### config.mk
export PLATFORM = ihp-sg13g2
export DESIGN_NAME = shift_sequencer_flat
export DESIGN_NICKNAME = d
export VERILOG_FILES = /design/src/rtl/shift_sequencer_pkg.sv /design/src/rtl/shift_sequencer_if.sv /design/src/rtl/shift_sequencer_step.sv /design/src/rtl/shift_sequencer.sv /design/src/flat_wrapper.sv
export SDC_FILE = /design/constraint.sdc
export NUM_CORES = 1
export LEC_CHECK = 0
export BUFFER_PORTS_ARGS = -buffer_cell sg13g2_buf_2
export CAP_MARGIN = 40
export CORE_UTILIZATION = 48
export CTS_CLUSTER_DIAMETER = 50
export DETAILED_ROUTE_END_ITERATION = 10
export PLACE_DENSITY_LB_ADDON = 0.15
export SYNTH_ARGS = -nofsm -noshare
export SYNTH_HDL_FRONTEND = slang
export SYNTH_SLANG_ARGS = --single-unit
### constraint.sdc
create_clock -name clk -period 1.3 [get_ports clk]
set_input_delay 0.195 -clock clk [delete_from_list [all_inputs] [get_ports clk]]
set_output_delay 0.195 -clock clk [all_outputs]
set_load 0.005 [all_outputs]
### src/rtl/shift_sequencer_pkg.sv
// Shared definitions for the bit-serial shift sequencer: state encoding and direction codes.
package shift_pkg;

    localparam logic [1:0] ST_IDLE  = 2'd0;
    localparam logic [1:0] ST_SHIFT = 2'd1;
    localparam logic [1:0] ST_DONE  = 2'd2;

    localparam logic DIR_LEFT  = 1'b0;
    localparam logic DIR_RIGHT = 1'b1;

    typedef enum logic [1:0] {
        IDLE  = ST_IDLE,
        SHIFT = ST_SHIFT,
        DONE  = ST_DONE
    } state_t;

endpackage

### src/rtl/shift_sequencer_if.sv
// Start/done handshake and operand/result bus of the shift sequencer.
// The rotate signal exists only when SHIFT_ROTATE_EN is defined.
interface shift_sequencer_if #(
    parameter int WIDTH = 16,
    parameter int AMT_W = 4
);
    logic             start;
    logic [WIDTH-1:0] operand;
    logic [AMT_W-1:0] amount;
    logic             dir;
    logic             arith;
`ifdef SHIFT_ROTATE_EN
    logic             rotate;
`endif
    logic             busy;
    logic             done;
    logic [WIDTH-1:0] result;
    logic             carry_out;

`ifdef SHIFT_ROTATE_EN
    modport master (output start, operand, amount, dir, arith, rotate,
                    input  busy, done, result, carry_out);
    modport slave  (input  start, operand, amount, dir, arith, rotate,
                    output busy, done, result, carry_out);
`else
    modport master (output start, operand, amount, dir, arith,
                    input  busy, done, result, carry_out);
    modport slave  (input  start, operand, amount, dir, arith,
                    output busy, done, result, carry_out);
`endif

endinterface

### src/rtl/shift_sequencer_step.sv
// Single-bit combinational shift step: moves val one place in dir, inserting fill.
module shift_step
    import shift_pkg::*;
#(
    parameter int WIDTH = 16
) (
    input  logic [WIDTH-1:0] val,
    input  logic             dir,
    input  logic             fill,
    output logic [WIDTH-1:0] val_next,
    output logic             bit_out
);

    always_comb begin
        if (dir == DIR_RIGHT) begin
            val_next = {fill, val[WIDTH-1:1]};
            bit_out  = val[0];
        end else begin
            val_next = {val[WIDTH-2:0], fill};
            bit_out  = val[WIDTH-1];
        end
    end

endmodule

### src/rtl/shift_sequencer.sv
// Multi-cycle shifter, one bit per clock, with start/done handshake.
// Optional rotate mode is compiled in with SHIFT_ROTATE_EN.
//
//   state | meaning
//   IDLE  | waiting for start; result/carry_out hold last value
//   SHIFT | one bit shifted per cycle while count > 0
//   DONE  | one-cycle done pulse; start still ignored here
module shift_sequencer
    import shift_pkg::*;
#(
    parameter int WIDTH = 16,
    parameter int AMT_W = 4
) (
    input  logic             clk,
    input  logic             rst_n,
    shift_sequencer_if.slave bus
);

    state_t           state, state_nxt;
    logic [AMT_W-1:0] count;
    logic [WIDTH-1:0] result;
    logic             carry_out;
    logic             dir_q;
    logic             arith_q;
    logic             rot_q;
    logic             fill;
    logic [WIDTH-1:0] step_val;
    logic             step_bit;
    logic             accept;

    assign accept = (state == IDLE) && bus.start;

    // Rotate feeds the outgoing bit back in; otherwise only arithmetic right shifts sign-fill.
    always_comb begin
        fill = 1'b0;
        if (rot_q)
            fill = (dir_q == DIR_RIGHT) ? result[0] : result[WIDTH-1];
        else if (dir_q == DIR_RIGHT && arith_q)
            fill = result[WIDTH-1];
    end

    shift_step #(.WIDTH(WIDTH)) u_step (
        .val      (result),
        .dir      (dir_q),
        .fill     (fill),
        .val_next (step_val),
        .bit_out  (step_bit)
    );

    always_comb begin
        state_nxt = state;
        case (state)
            IDLE: begin
                if (bus.start)
                    state_nxt = (bus.amount == '0) ? DONE : SHIFT;
            end
            SHIFT: begin
                if (count == AMT_W'(1))
                    state_nxt = DONE;
            end
            DONE:    state_nxt = IDLE;
            default: state_nxt = IDLE;
        endcase
    end

    always_ff @(posedge clk or negedge rst_n) begin
        if (!rst_n) begin
            state     <= IDLE;
            count     <= '0;
            result    <= '0;
            carry_out <= 1'b0;
            dir_q     <= DIR_LEFT;
            arith_q   <= 1'b0;
            rot_q     <= 1'b0;
        end else begin
            state <= state_nxt;
            if (accept) begin
                result    <= bus.operand;
                count     <= bus.amount;
                carry_out <= 1'b0;
                dir_q     <= bus.dir;
                arith_q   <= bus.arith;
`ifdef SHIFT_ROTATE_EN
                rot_q     <= bus.rotate;
`else
                rot_q     <= 1'b0;
`endif
            end else if (state == SHIFT) begin
                result    <= step_val;
                carry_out <= step_bit;
                count     <= count - AMT_W'(1);
            end
        end
    end

    assign bus.busy      = (state != IDLE);
    assign bus.done      = (state == DONE);
    assign bus.result    = result;
    assign bus.carry_out = carry_out;

endmodule

### src/flat_wrapper.sv
// flat-port wrapper written by rule: the top's interface ports become plain ports
module shift_sequencer_flat import shift_pkg::*;
#(
    parameter int WIDTH = 16,
    parameter int AMT_W = 4
)
  (clk, rst_n, bus_start, bus_operand, bus_amount, bus_dir, bus_arith, bus_busy, bus_done, bus_result, bus_carry_out);
  shift_sequencer_if #(.WIDTH(WIDTH), .AMT_W(AMT_W)) bus_i ();
  input  logic clk;
  input  logic rst_n;
  input wire logic [$bits(bus_i.start)-1:0] bus_start;
  input wire logic [$bits(bus_i.operand)-1:0] bus_operand;
  input wire logic [$bits(bus_i.amount)-1:0] bus_amount;
  input wire logic [$bits(bus_i.dir)-1:0] bus_dir;
  input wire logic [$bits(bus_i.arith)-1:0] bus_arith;
  output wire logic [$bits(bus_i.busy)-1:0] bus_busy;
  output wire logic [$bits(bus_i.done)-1:0] bus_done;
  output wire logic [$bits(bus_i.result)-1:0] bus_result;
  output wire logic [$bits(bus_i.carry_out)-1:0] bus_carry_out;
  assign bus_i.start = bus_start;
  assign bus_i.operand = bus_operand;
  assign bus_i.amount = bus_amount;
  assign bus_i.dir = bus_dir;
  assign bus_i.arith = bus_arith;
  assign bus_busy = bus_i.busy;
  assign bus_done = bus_i.done;
  assign bus_result = bus_i.result;
  assign bus_carry_out = bus_i.carry_out;
  shift_sequencer #(.WIDTH(WIDTH), .AMT_W(AMT_W)) u_core (.clk(clk), .rst_n(rst_n), .bus(bus_i));
endmodule
* Word level (Yosys, flattened, before mapping)
Index checks and enable logic that the tools add are counted.
** Word-level totals
- Flip-flop bits (word level) :: 25
- Output and inout bits :: 19
- Word-level logic and storage cells :: 32
** Operators by class
- $add $sub $neg :: 1
- Equality and inequality tests :: 5
- Multiplexer cells :: 13
- Reduce and logical (&&, ||, !) cells :: 7
** Operators by type and width (number)
- 16-bit 2-to-1 mux :: 3
- 4-bit 2-to-1 mux :: 2
- 2-bit 2-to-1 mux :: 3
- 4-bit by 1-bit == test with 1-bit output (second input constant) :: 1
- 4-bit zero test :: 1
- 1-bit 2-to-1 mux :: 4
- 2-bit one-hot mux with 2 select lines :: 1
- 2-bit nonzero test :: 2
- 4-bit by 1-bit subtractor with 4-bit output (second input constant) :: 1
- 2-bit by 1-bit == test with 1-bit output (second input constant) :: 1
- 2-bit == test (second input constant) :: 1
- 1-bit logical AND :: 2
- 2-bit zero test :: 1
- 2-bit by 1-bit != test with 1-bit output (second input constant) :: 1
- 2-bit != test (second input constant) :: 1
- 2-bit AND reduction :: 1

* Logic depth before layout (Yosys ltp)
Gate-level depths: netlist (run 1).
- Word-level depth :: 5
- Depth in mapped cells :: 6
- Gate-level depth less buffers :: 4

* Modules after synthesis
Synthesis (run 1) repeated with hierarchy kept, for this count alone.
** Second synthesis, totals
- Cells, all modules :: 148
- Area, all modules :: 2751.8 um2
** By module, submodules not included
- shift_sequencer :: instances 1, cells an instance 129, area each 2339.9 um2, seq. area each 1224.7 um2
- shift_step :: instances 1, cells an instance 19, area each 411.9 um2, seq. area each 0.0 um2

* Worst setup path after synthesis (run 1)
OpenSTA, ideal clock, no wires.
- Kind :: input to register
- Start :: in bus_start
- End :: reg u_core.dir_q
- Library setup time :: 0.122 ns
- Arrival :: 0.811 ns
- Data required time :: 1.178 ns
- Setup slack :: 0.367 ns
- Stages on the path :: 4
- Path buffers :: 1
- Cells stage by stage :: nor2b_2 > nor2b_2 > buf_8 > mux2_1
** On the way
- Word-level cells in the longest chain between the ends :: 1
** Ends and longest elaborated chain
- start, declared :: line flat_wrapper.sv:11 : input wire logic [$bits(bus_i.start)-1:0] bus_start;
- 1-bit logical AND :: line shift_sequencer.sv:31 : assign accept = (state == IDLE) && bus.start;
- end signal, assigned :: line shift_sequencer.sv:81 : dir_q <= bus.dir;
- end, declared :: line shift_sequencer.sv:23 : logic dir_q;
No other way between the ends.
A chain may end at the register's enable or synchronous reset.

* Worst setup path after layout (run 1)
- Start :: reg u_core.state[0]
- End :: out bus_busy
** On the way
- Word-level cells in the longest chain between the ends :: 1
** Ends and longest elaborated chain
- start, declared :: line shift_sequencer.sv:19 : state_t state, state_nxt;
- start signal, assigned :: line shift_sequencer.sv:76 : state <= state_nxt;
- 2-bit nonzero test :: line shift_sequencer.sv:96 : assign bus.busy = (state != IDLE);
- end, declared :: line flat_wrapper.sv:16 : output wire logic [$bits(bus_i.busy)-1:0] bus_busy;
No other way between the ends.

==> flow_summary.yaml, run 1 <==
outcome:
  status: "finished, final reports clean"
synthesis:
  synth_top_cell_by_area: "dfrbpq_1"
  synthTopCellsByArea: "dfrbpq_1 (48%), o21ai_1 (13%), mux2_1 (12%)"
  yosysUniqueCellTypes: 23
  syn-cell-area_mm2: 0.002573
  yosysTopAreaCellShare_pct: 47.61
  avgSynthCellArea_um2: 16.39
  synth_nets: 182
  ys_ff_latch: 25
  ys_warn_count: 1
  synth_cells: 157
  ys_seq_area_share_pct: 47.61
critical_path:
  crit_path_end_kind: "output pin"
  r2r_start: "u_core.state[0]"
  ff2ff_setup_slack_ns: 0.23
  path_max_fanout: 7
  required_ns: 1.11
  path_class: "reg -> out"
  start_kind: "register"
  ff2ff_path_depth: 5
  r2r_end: "u_core.bus.result[7]"
  cp.arrival_ns: 0.94
timing:
  tightest_slew_ns: 0.2445
  whs_ns: 0.1868
  rsz0062_at_grt: "false"
  slew_headroom_pct: 90.25
  drv_fanout: 0
  fin_worst_skew_ns: 0.004027
  slew_viol_final: 0
  tns_ns: 0
  finalCritPeriodShare_pct: 87.15
  fin_crit_ns: 1.133
  layout_setup_ws_ns: 0.1670
  setup_viol: 0
  max_freq_mhz: 882.6
  hold_viol_final: 0
finish:
  antennaDiodeCount: 0
  final_common_cell: "buf_2"
  nFillCells: 263
  areaGrowthSynthToFinish_pct: 19.82
  num-nets-final: 239
  final_cell_mix: "buf_2 (46), o21ai_1 (38), dfrbpq_1 (25), mux2_1 (17), nor2_1 (16)"
  final_layout_size_suffix_gt1_share_pct: 25.58
route:
  wl_metal4_um: 182
  wire_per_inst_um: 25.21
  vias: 1308
  wl_metal3_mm: 2.203
  vias_per_cell: 6.084
  metal2_length_mm: 3.035
  drc: 0
  drt-initial-drc-count: 82
  wl_mm: 5.421
  drtPass1Iterations: 4
  postRouteAntennaNets: 0
flow_run:
  maxCapViolCount: 0
die:
  core_mm2: 0.004932
  taps: 0
  die_area_mm2: 0.01171
  num_io_pins: 44
  die_x_um: 108.2
  start_util_pct: 52.17
  num_rows: 18
  fp.dieH_um: 108.2
clocking:
  cts_buffer_depth: 2
  cts_max_level: 2
  clock_latency_ns: 0.20
  cts_buffers: 5
  cts_tree: "done"
  cts_hold_buf: 0
  cts-resized-gates: 0
  root_buffer: "buf_4"
  numClockSinks: 25
  cts_setup_buffers: 0
  clk_pin_slew_ns: 0.05
global_routing:
  grt_max_degree: 9
  antenna_found_initial: 0
  track_usage_pct: 6.674
  grt_pass1_wl_mm: 8.805
  grt_pass1_vias: 1314
  grt_overflow: 0
hold_path:
  whs_path_depth: 2
  hp-class: "in -> reg"
  min_to: "u_core.dir_q"
  hp-start: "bus_dir"
power_and_ir_drop:
  pwr-share-seq_pct: 51.7
  power.leakage_nw: 133.7
  total_power_mw: 3.530
  power.share.clock_pct: 9.2
  intPower_mw: 2.447
  ir_drop_mv: 5.916
  pwr-share-comb_pct: 39.1
  powerDensity_mw_per_mm2: 1145
  p_sw_mw: 1.083
  swShare_pct: 30.67
placement:
  dp_hpwl_mm: 4.252
  routabilityCongestion: 0.4942
  io_buffers: 43
  dp_slack_ns: 0.2233
registers in the layout, indices dropped and copies added, names as in the netlist:
| signal | flops |
|---|---|
| u_core.dir_q | 1 |
| u_core.bus.result | 16 |
| u_core.bus.carry_out | 1 |
| u_core.count | 4 |
| u_core.state | 2 |
| u_core.arith_q | 1 |
power groups by stage:
stage	Combinational [mW]	Clock [mW]	Sequential (mW)
finish	1.38	0.325	1.82
global route	1.55	0.367	1.86
CTS	1.39	0.333	1.83
detailed placement	1.37	0	1.84
global placement	1.34	0	1.82
floorplan	0.993	0	1.76
cells in the mapped netlist:
cell type  instances
nor2b_1            4
or2_1              3
nand3_1            4
a221oi_1           1
buf_2              5
nand2b_2           1
nand2_1           14
nor2_2             1
mux2_1            17
nor2_1            16
dfrbpq_1          25
a22oi_1            7
nand3b_1           3
nor4_1             3
nor2b_2            2
and2_1             2
inv_1              3
buf_1              3
o21ai_1           38
nand2b_1           2
and3_1             1
buf_8              1
a21oi_1            1
logic make-up (layout without fill, tap and decap cells):
family,Yosys count,after routing,synth area share [%]
AOI/OAI and AO/OA,47,47,17.27
DFF,25,25,47.61
and+or+nand+nor,56,56,18.97
buffers and inverters,12,70,4.161
muxes,17,17,11.99
per-layer routing:
layer | vias to the layer above | GRT usage (%) | share of wire (%)
Metal1 | 691 | - | -
Metal2 | 583 | 18.20 | 56
Metal3 | 34 | 9.551 | 41
Metal4 | 0 | 0.1208 | 3.4
Metal5 | - | 0 | 0
metrics by stage:
step	area, µm²	util, %	cells
floorplan	2573	-	157
global placement	2994	60.71	207
detailed placement	2994	60.71	207
CTS	3083	62.51	215
global route	3083	62.51	215
finish	3083	62.51	215
how the worst max path moves through the flow:
stage / start / endpoint / slack [ns]
after floorplan: bus_start / u_core.dir_q / 0.37
after global placement: bus_start / u_core.bus.result[14] / 0.24
after detailed placement: bus_start / u_core.bus.result[7] / 0.22
after CTS: u_core.state[0] / bus_busy / 0.17
after global routing: u_core.state[0] / bus_busy / 0.09
final: u_core.state[0] / bus_busy / 0.17
final cells by class:
class	count	area (µm²)	share of cell area (%)
clock buffer	5	72.58	2.354
clock inverter	3	16.33	0.5297
inverter	3	16.33	0.5297
multi-input combinational	120	1241	40.26
sequential	25	1225	39.73
timing repair buffer	59	511.7	16.60
worst max-delay path, cell delays in order (launching register included):
cell	delay (ns)
dfrbpq_1	0.26
buf_1	0.16
buf_1	0.15
or2_1	0.10
buf_2	0.07
(Power assumes the default switching activity.)
==> inputs of run 2 (changes only) <==
- CELL_PAD_IN_SITES_DETAIL_PLACEMENT: not set -> 1
- CELL_PAD_IN_SITES_GLOBAL_PLACEMENT: not set -> 2
- CORE_UTILIZATION: 48 -> 34
==> flow_summary.yaml, run 2 (synthesized netlist as in run 1, its figures left out) <==
outcome:
  status: "finished, final reports clean"
die:
  core_mm2: 0.007185
  start_util_pct: 35.81
  die_area_mm2: 0.01488
  num_rows: 22
  fp.dieH_um: 122.0
  taps: 0
  num_io_pins: 44
  die_x_um: 122.0
power_and_ir_drop:
  pwr-share-seq_pct: 51.0
  power.share.clock_pct: 9.1
  power.leakage_nw: 251.7
  intPower_mw: 2.473
  swShare_pct: 31.08
  powerDensity_mw_per_mm2: 1159
  pwr-share-comb_pct: 39.8
  p_sw_mw: 1.115
  ir_drop_mv: 7.932
clocking:
  cts_max_level: 2
  cts_buffer_depth: 2
  root_buffer: "buf_4"
  numClockSinks: 25
  cts_hold_buf: 0
  cts_setup_buffers: 0
  cts_buffers: 5
  clock_latency_ns: 0.20
  clk_pin_slew_ns: 0.05
  cts-resized-gates: 0
  cts_tree: "done"
placement:
  routabilityCongestion: 0.5005
  dp_hpwl_mm: 4.757
  io_buffers: 43
hold_path:
  hp-start: "bus_dir"
  whs_path_depth: 2
  min_to: "u_core.dir_q"
  hp-class: "in -> reg"
timing:
  tns_ns: 0
  slew_headroom_pct: 89.61
  tightest_slew_ns: 0.2605
  max_freq_mhz: 861.0
  rsz0062_at_grt: "false"
  hold_viol_final: 0
  finalCritPeriodShare_pct: 89.34
  fin_worst_skew_ns: 0.003562
  setup_viol: 0
  fin_crit_ns: 1.161
  whs_ns: 0.1882
  slew_viol_final: 0
  drv_fanout: 0
finish:
  antennaDiodeCount: 0
  final_cell_mix: "buf_2 (44), o21ai_1 (38), dfrbpq_1 (25), mux2_1 (17), nor2_1 (16)"
  reg_top3: "u_core.bus.result (16), u_core.count (4), u_core.state (2)"
  largest_register: "u_core.bus.result"
  areaGrowthSynthToFinish_pct: 20.31
  num-nets-final: 238
  final_common_cell: "buf_2"
  largest_reg_flops: 16
  final_layout_size_suffix_gt1_share_pct: 25.70
route:
  postRouteAntennaNets: 0
  vias: 1273
  wl_metal4_um: 17
  drc: 0
  wire_per_inst_um: 28.45
  wl_metal3_mm: 2.875
  drtPass1Iterations: 4
  vias_per_cell: 5.949
  drt-initial-drc-count: 41
  metal2_length_mm: 3.195
  wl_mm: 6.088
critical_path:
  critPathBufInv: 1
  ff2ff_path_depth: 5
  r2r_end: "u_core.bus.result[4]"
  crit_path_end_kind: "register"
  critical-path-top-delay-family: "simple AND/OR/NAND/NOR gates"
  critical-path-slowest-cell: "dfrbpq_1"
  r2r_start: "u_core.state[1]"
  required_ns: 1.37
  path_class: "reg -> reg"
  start_kind: "register"
  crit_top_cell: "nor2b_2"
  path_cells: "nor2b_2 -> nor2b_2 -> buf_1 -> nor2_1 -> o21ai_1"
  path_max_fanout: 8
  max_stage_delay_ns: 0.26
  ff2ff_setup_slack_ns: 0.14
  cp.arrival_ns: 1.23
global_routing:
  grt_pass1_vias: 1450
  grt_pass1_wl_mm: 9.676
  antenna_found_initial: 0
  track_usage_pct: 5.929
  grt_overflow: 0
  grt_max_degree: 9
flow_run:
  maxCapViolCount: 0
==> run 2: cell types whose count changed in the layout (fill, tap and decap cells not counted), sizes merged <==
cell and change:
buf -1
==> run 2: power by group through the flow <==
stage | logic, mW | clock network, mW | registers (mW)
floorplan | 0.993 | 0 | 1.76
global placement | 1.43 | 0 | 1.84
detailed placement | 1.44 | 0 | 1.85
CTS | 1.45 | 0.338 | 1.84
global route | 1.62 | 0.366 | 1.89
finish | 1.43 | 0.328 | 1.83
==> run 2: cell type report <==
cell class | count | area [µm²]
Clock buffer | 5 | 72.58
Multi-Input combinational cell | 120 | 1241
Sequential cell | 25 | 1225
Clock inverter | 3 | 16.33
Inverter | 3 | 16.33
Fill cell | 516 | 4090
Timing Repair Buffer | 58 | 524.4
==> run 2: per-stage QoR <==
stage          setup slack [ns]  total power, mW  utilization [%]  instance area (µm²)  std cells
5_1_grt                0.008730            3.870            43.08                 3095        214
6_report                 0.1385            3.588            43.08                 3095        214
3_3_place_gp             0.1723            3.270            41.84                 3006        206
4_1_cts                  0.1144            3.627            43.08                 3095        214
3_5_place_dp             0.1040            3.292            41.84                 3006        206
2_1_floorplan            0.3668            2.752                -                 2573        157
==> run 2: how the worst max path moves through the flow <==
stage	startpoint	slack [ns]	cells past startpoint	endpoint
floorplan	bus_start	0.37	4	u_core.dir_q
global placement	bus_start	0.17	6	u_core.bus.result[7]
detailed placement	bus_start	0.10	6	u_core.bus.result[4]
CTS	u_core.state[1]	0.11	5	u_core.bus.result[4]
global route	u_core.state[1]	0.009	5	u_core.bus.result[4]
finish	u_core.state[1]	0.14	5	u_core.bus.result[4]
==> run 2: routing by layer <==
metal	share of wire (%)	track usage, %
Metal3	47	10.13
Metal4	0.28	0
Metal5	0	0
Metal2	52	14.02
==> inputs of run 3 (changes only) <==
- CAP_MARGIN: 40 -> not set
- CORE_MARGIN: not set -> 24
==> flow_summary.yaml, run 3 (synthesized netlist as in run 1, its figures left out) <==
outcome:
  status: "finished, final reports clean"
critical_path:
  start_kind: "register"
  path_max_fanout: 8
  ff2ff_setup_slack_ns: 0.26
  crit_path_end_kind: "register"
  path_class: "reg -> reg"
  required_ns: 1.37
  ff2ff_path_depth: 5
  cp.arrival_ns: 1.11
timing:
  slew_viol_final: 0
  tightest_slew_ns: 0.2567
  fin_crit_ns: 1.042
  rsz0062_at_grt: "false"
  finalCritPeriodShare_pct: 80.19
  slew_headroom_pct: 89.76
  max_freq_mhz: 959.3
  setup_viol: 0
  tns_ns: 0
  hold_viol_final: 0
  fin_worst_skew_ns: 0.006290
  drv_fanout: 0
die:
  die_area_mm2: 0.01822
  die_x_um: 135.0
  taps: 0
  num_io_pins: 44
  num_rows: 22
  start_util_pct: 35.61
  fp.dieH_um: 135.0
  core_mm2: 0.007225
clocking:
  cts_buffer_depth: 2
  cts_hold_buf: 0
  numClockSinks: 25
  cts_max_level: 2
  clk_pin_slew_ns: 0.05
  cts_tree: "done"
  root_buffer: "buf_4"
  clock_latency_ns: 0.20
  cts_setup_buffers: 0
  cts_buffers: 5
  cts-resized-gates: 0
finish:
  final_layout_size_suffix_gt1_share_pct: 25.35
  largest_reg_flops: 16
  largest_register: "u_core.bus.result"
  areaGrowthSynthToFinish_pct: 20.38
  final_cell_mix: "buf_2 (46), o21ai_1 (38), dfrbpq_1 (25), mux2_1 (17), nor2_1 (16)"
  fin_cells: 217
  final_common_cell: "buf_2"
  num-nets-final: 241
  antennaDiodeCount: 0
  reg_top3: "u_core.bus.result (16), u_core.count (4), u_core.state (2)"
power_and_ir_drop:
  total_power_mw: 3.597
  powerDensity_mw_per_mm2: 1161
  ir_drop_mv: 3.959
  power.leakage_nw: 255.8
flow_run:
  maxCapViolCount: 0
route:
  vias_per_cell: 6.074
  drt-initial-drc-count: 48
  wl_mm: 6.565
  drtPass1Iterations: 4
  vias: 1318
  wire_per_inst_um: 30.25
  drc: 0
  postRouteAntennaNets: 0
global_routing:
  track_usage_pct: 5.057
  antenna_found_initial: 0
  grt_overflow: 0
  grt_max_degree: 9
  grt_pass1_vias: 1482
  grt_pass1_wl_mm: 10.23
hold_path:
  hp-class: "in -> reg"
  whs_path_depth: 2
placement:
  dp_cells: 209
  routabilityCongestion: 0.5124
  io_buffers: 43
  dp_hpwl_mm: 5.164
[run 3: cell count changes in the layout (fill, tap and decap cells not counted)]
cell   change
buf_1      +3
buf_2      +2
buf_4      -1
buf_8      -1
[run 3: power breakdown]
part           switching, mW  total, mW  internal [mW]
Combinational          0.689       1.43          0.738
Sequential             0.265       1.84           1.57
Clock                  0.186      0.336          0.150
Total                   1.14       3.60           2.46
[run 3: critical path, stage by stage, from the launching register on]
cell	delay [ns]
dfrbpq_1	0.22
buf_1	0.16
nor2_2	0.21
buf_1	0.16
o21ai_1	0.07
o21ai_1	0.09
[run 3: per-stage QoR]
stage	area (µm²)	util, %	hold slack [ns]	setup WS (ns)
5_1_grt	3097	42.87	0.1808	0.1176
3_5_place_dp	3008	41.64	0.3102	0.2152
6_report	3097	42.87	0.1966	0.2576
3_3_place_gp	3008	41.64	0.3018	0.2382
4_1_cts	3097	42.87	0.1923	0.2295
2_1_floorplan	2573	-	0.2884	0.3668
[run 3: path summary, 6_finish.rpt]
| kind | from | end |
|---|---|---|
| max | u_core.state[1] | u_core.bus.result[10] |
| min | bus_arith | u_core.arith_q |
| max reg2reg | u_core.state[1] | u_core.bus.result[10] |
| min reg2reg | u_core.bus.result[5] | u_core.bus.result[5] |
| max in group asynchronous | rst_n | u_core.bus.result[0] |
| min in group asynchronous | rst_n | u_core.count[2] |
[run 3: final cells by class]
type	count	area, µm²
fill	517	4128
multi-input combinational	120	1241
sequential	25	1225
timing repair buffer	61	526.2
clock buffer	5	72.58
clock inverter	3	16.33
inverter	3	16.33
[run 3: per-layer routing]
layer   routed length [µm]  up-vias  global-route usage (%)
Metal4                  23        0                       0
Metal2                3442      616                   12.32
Metal3                3098        7                   8.353
Metal5                   0        -                       0
Metal1                   -      695                       -
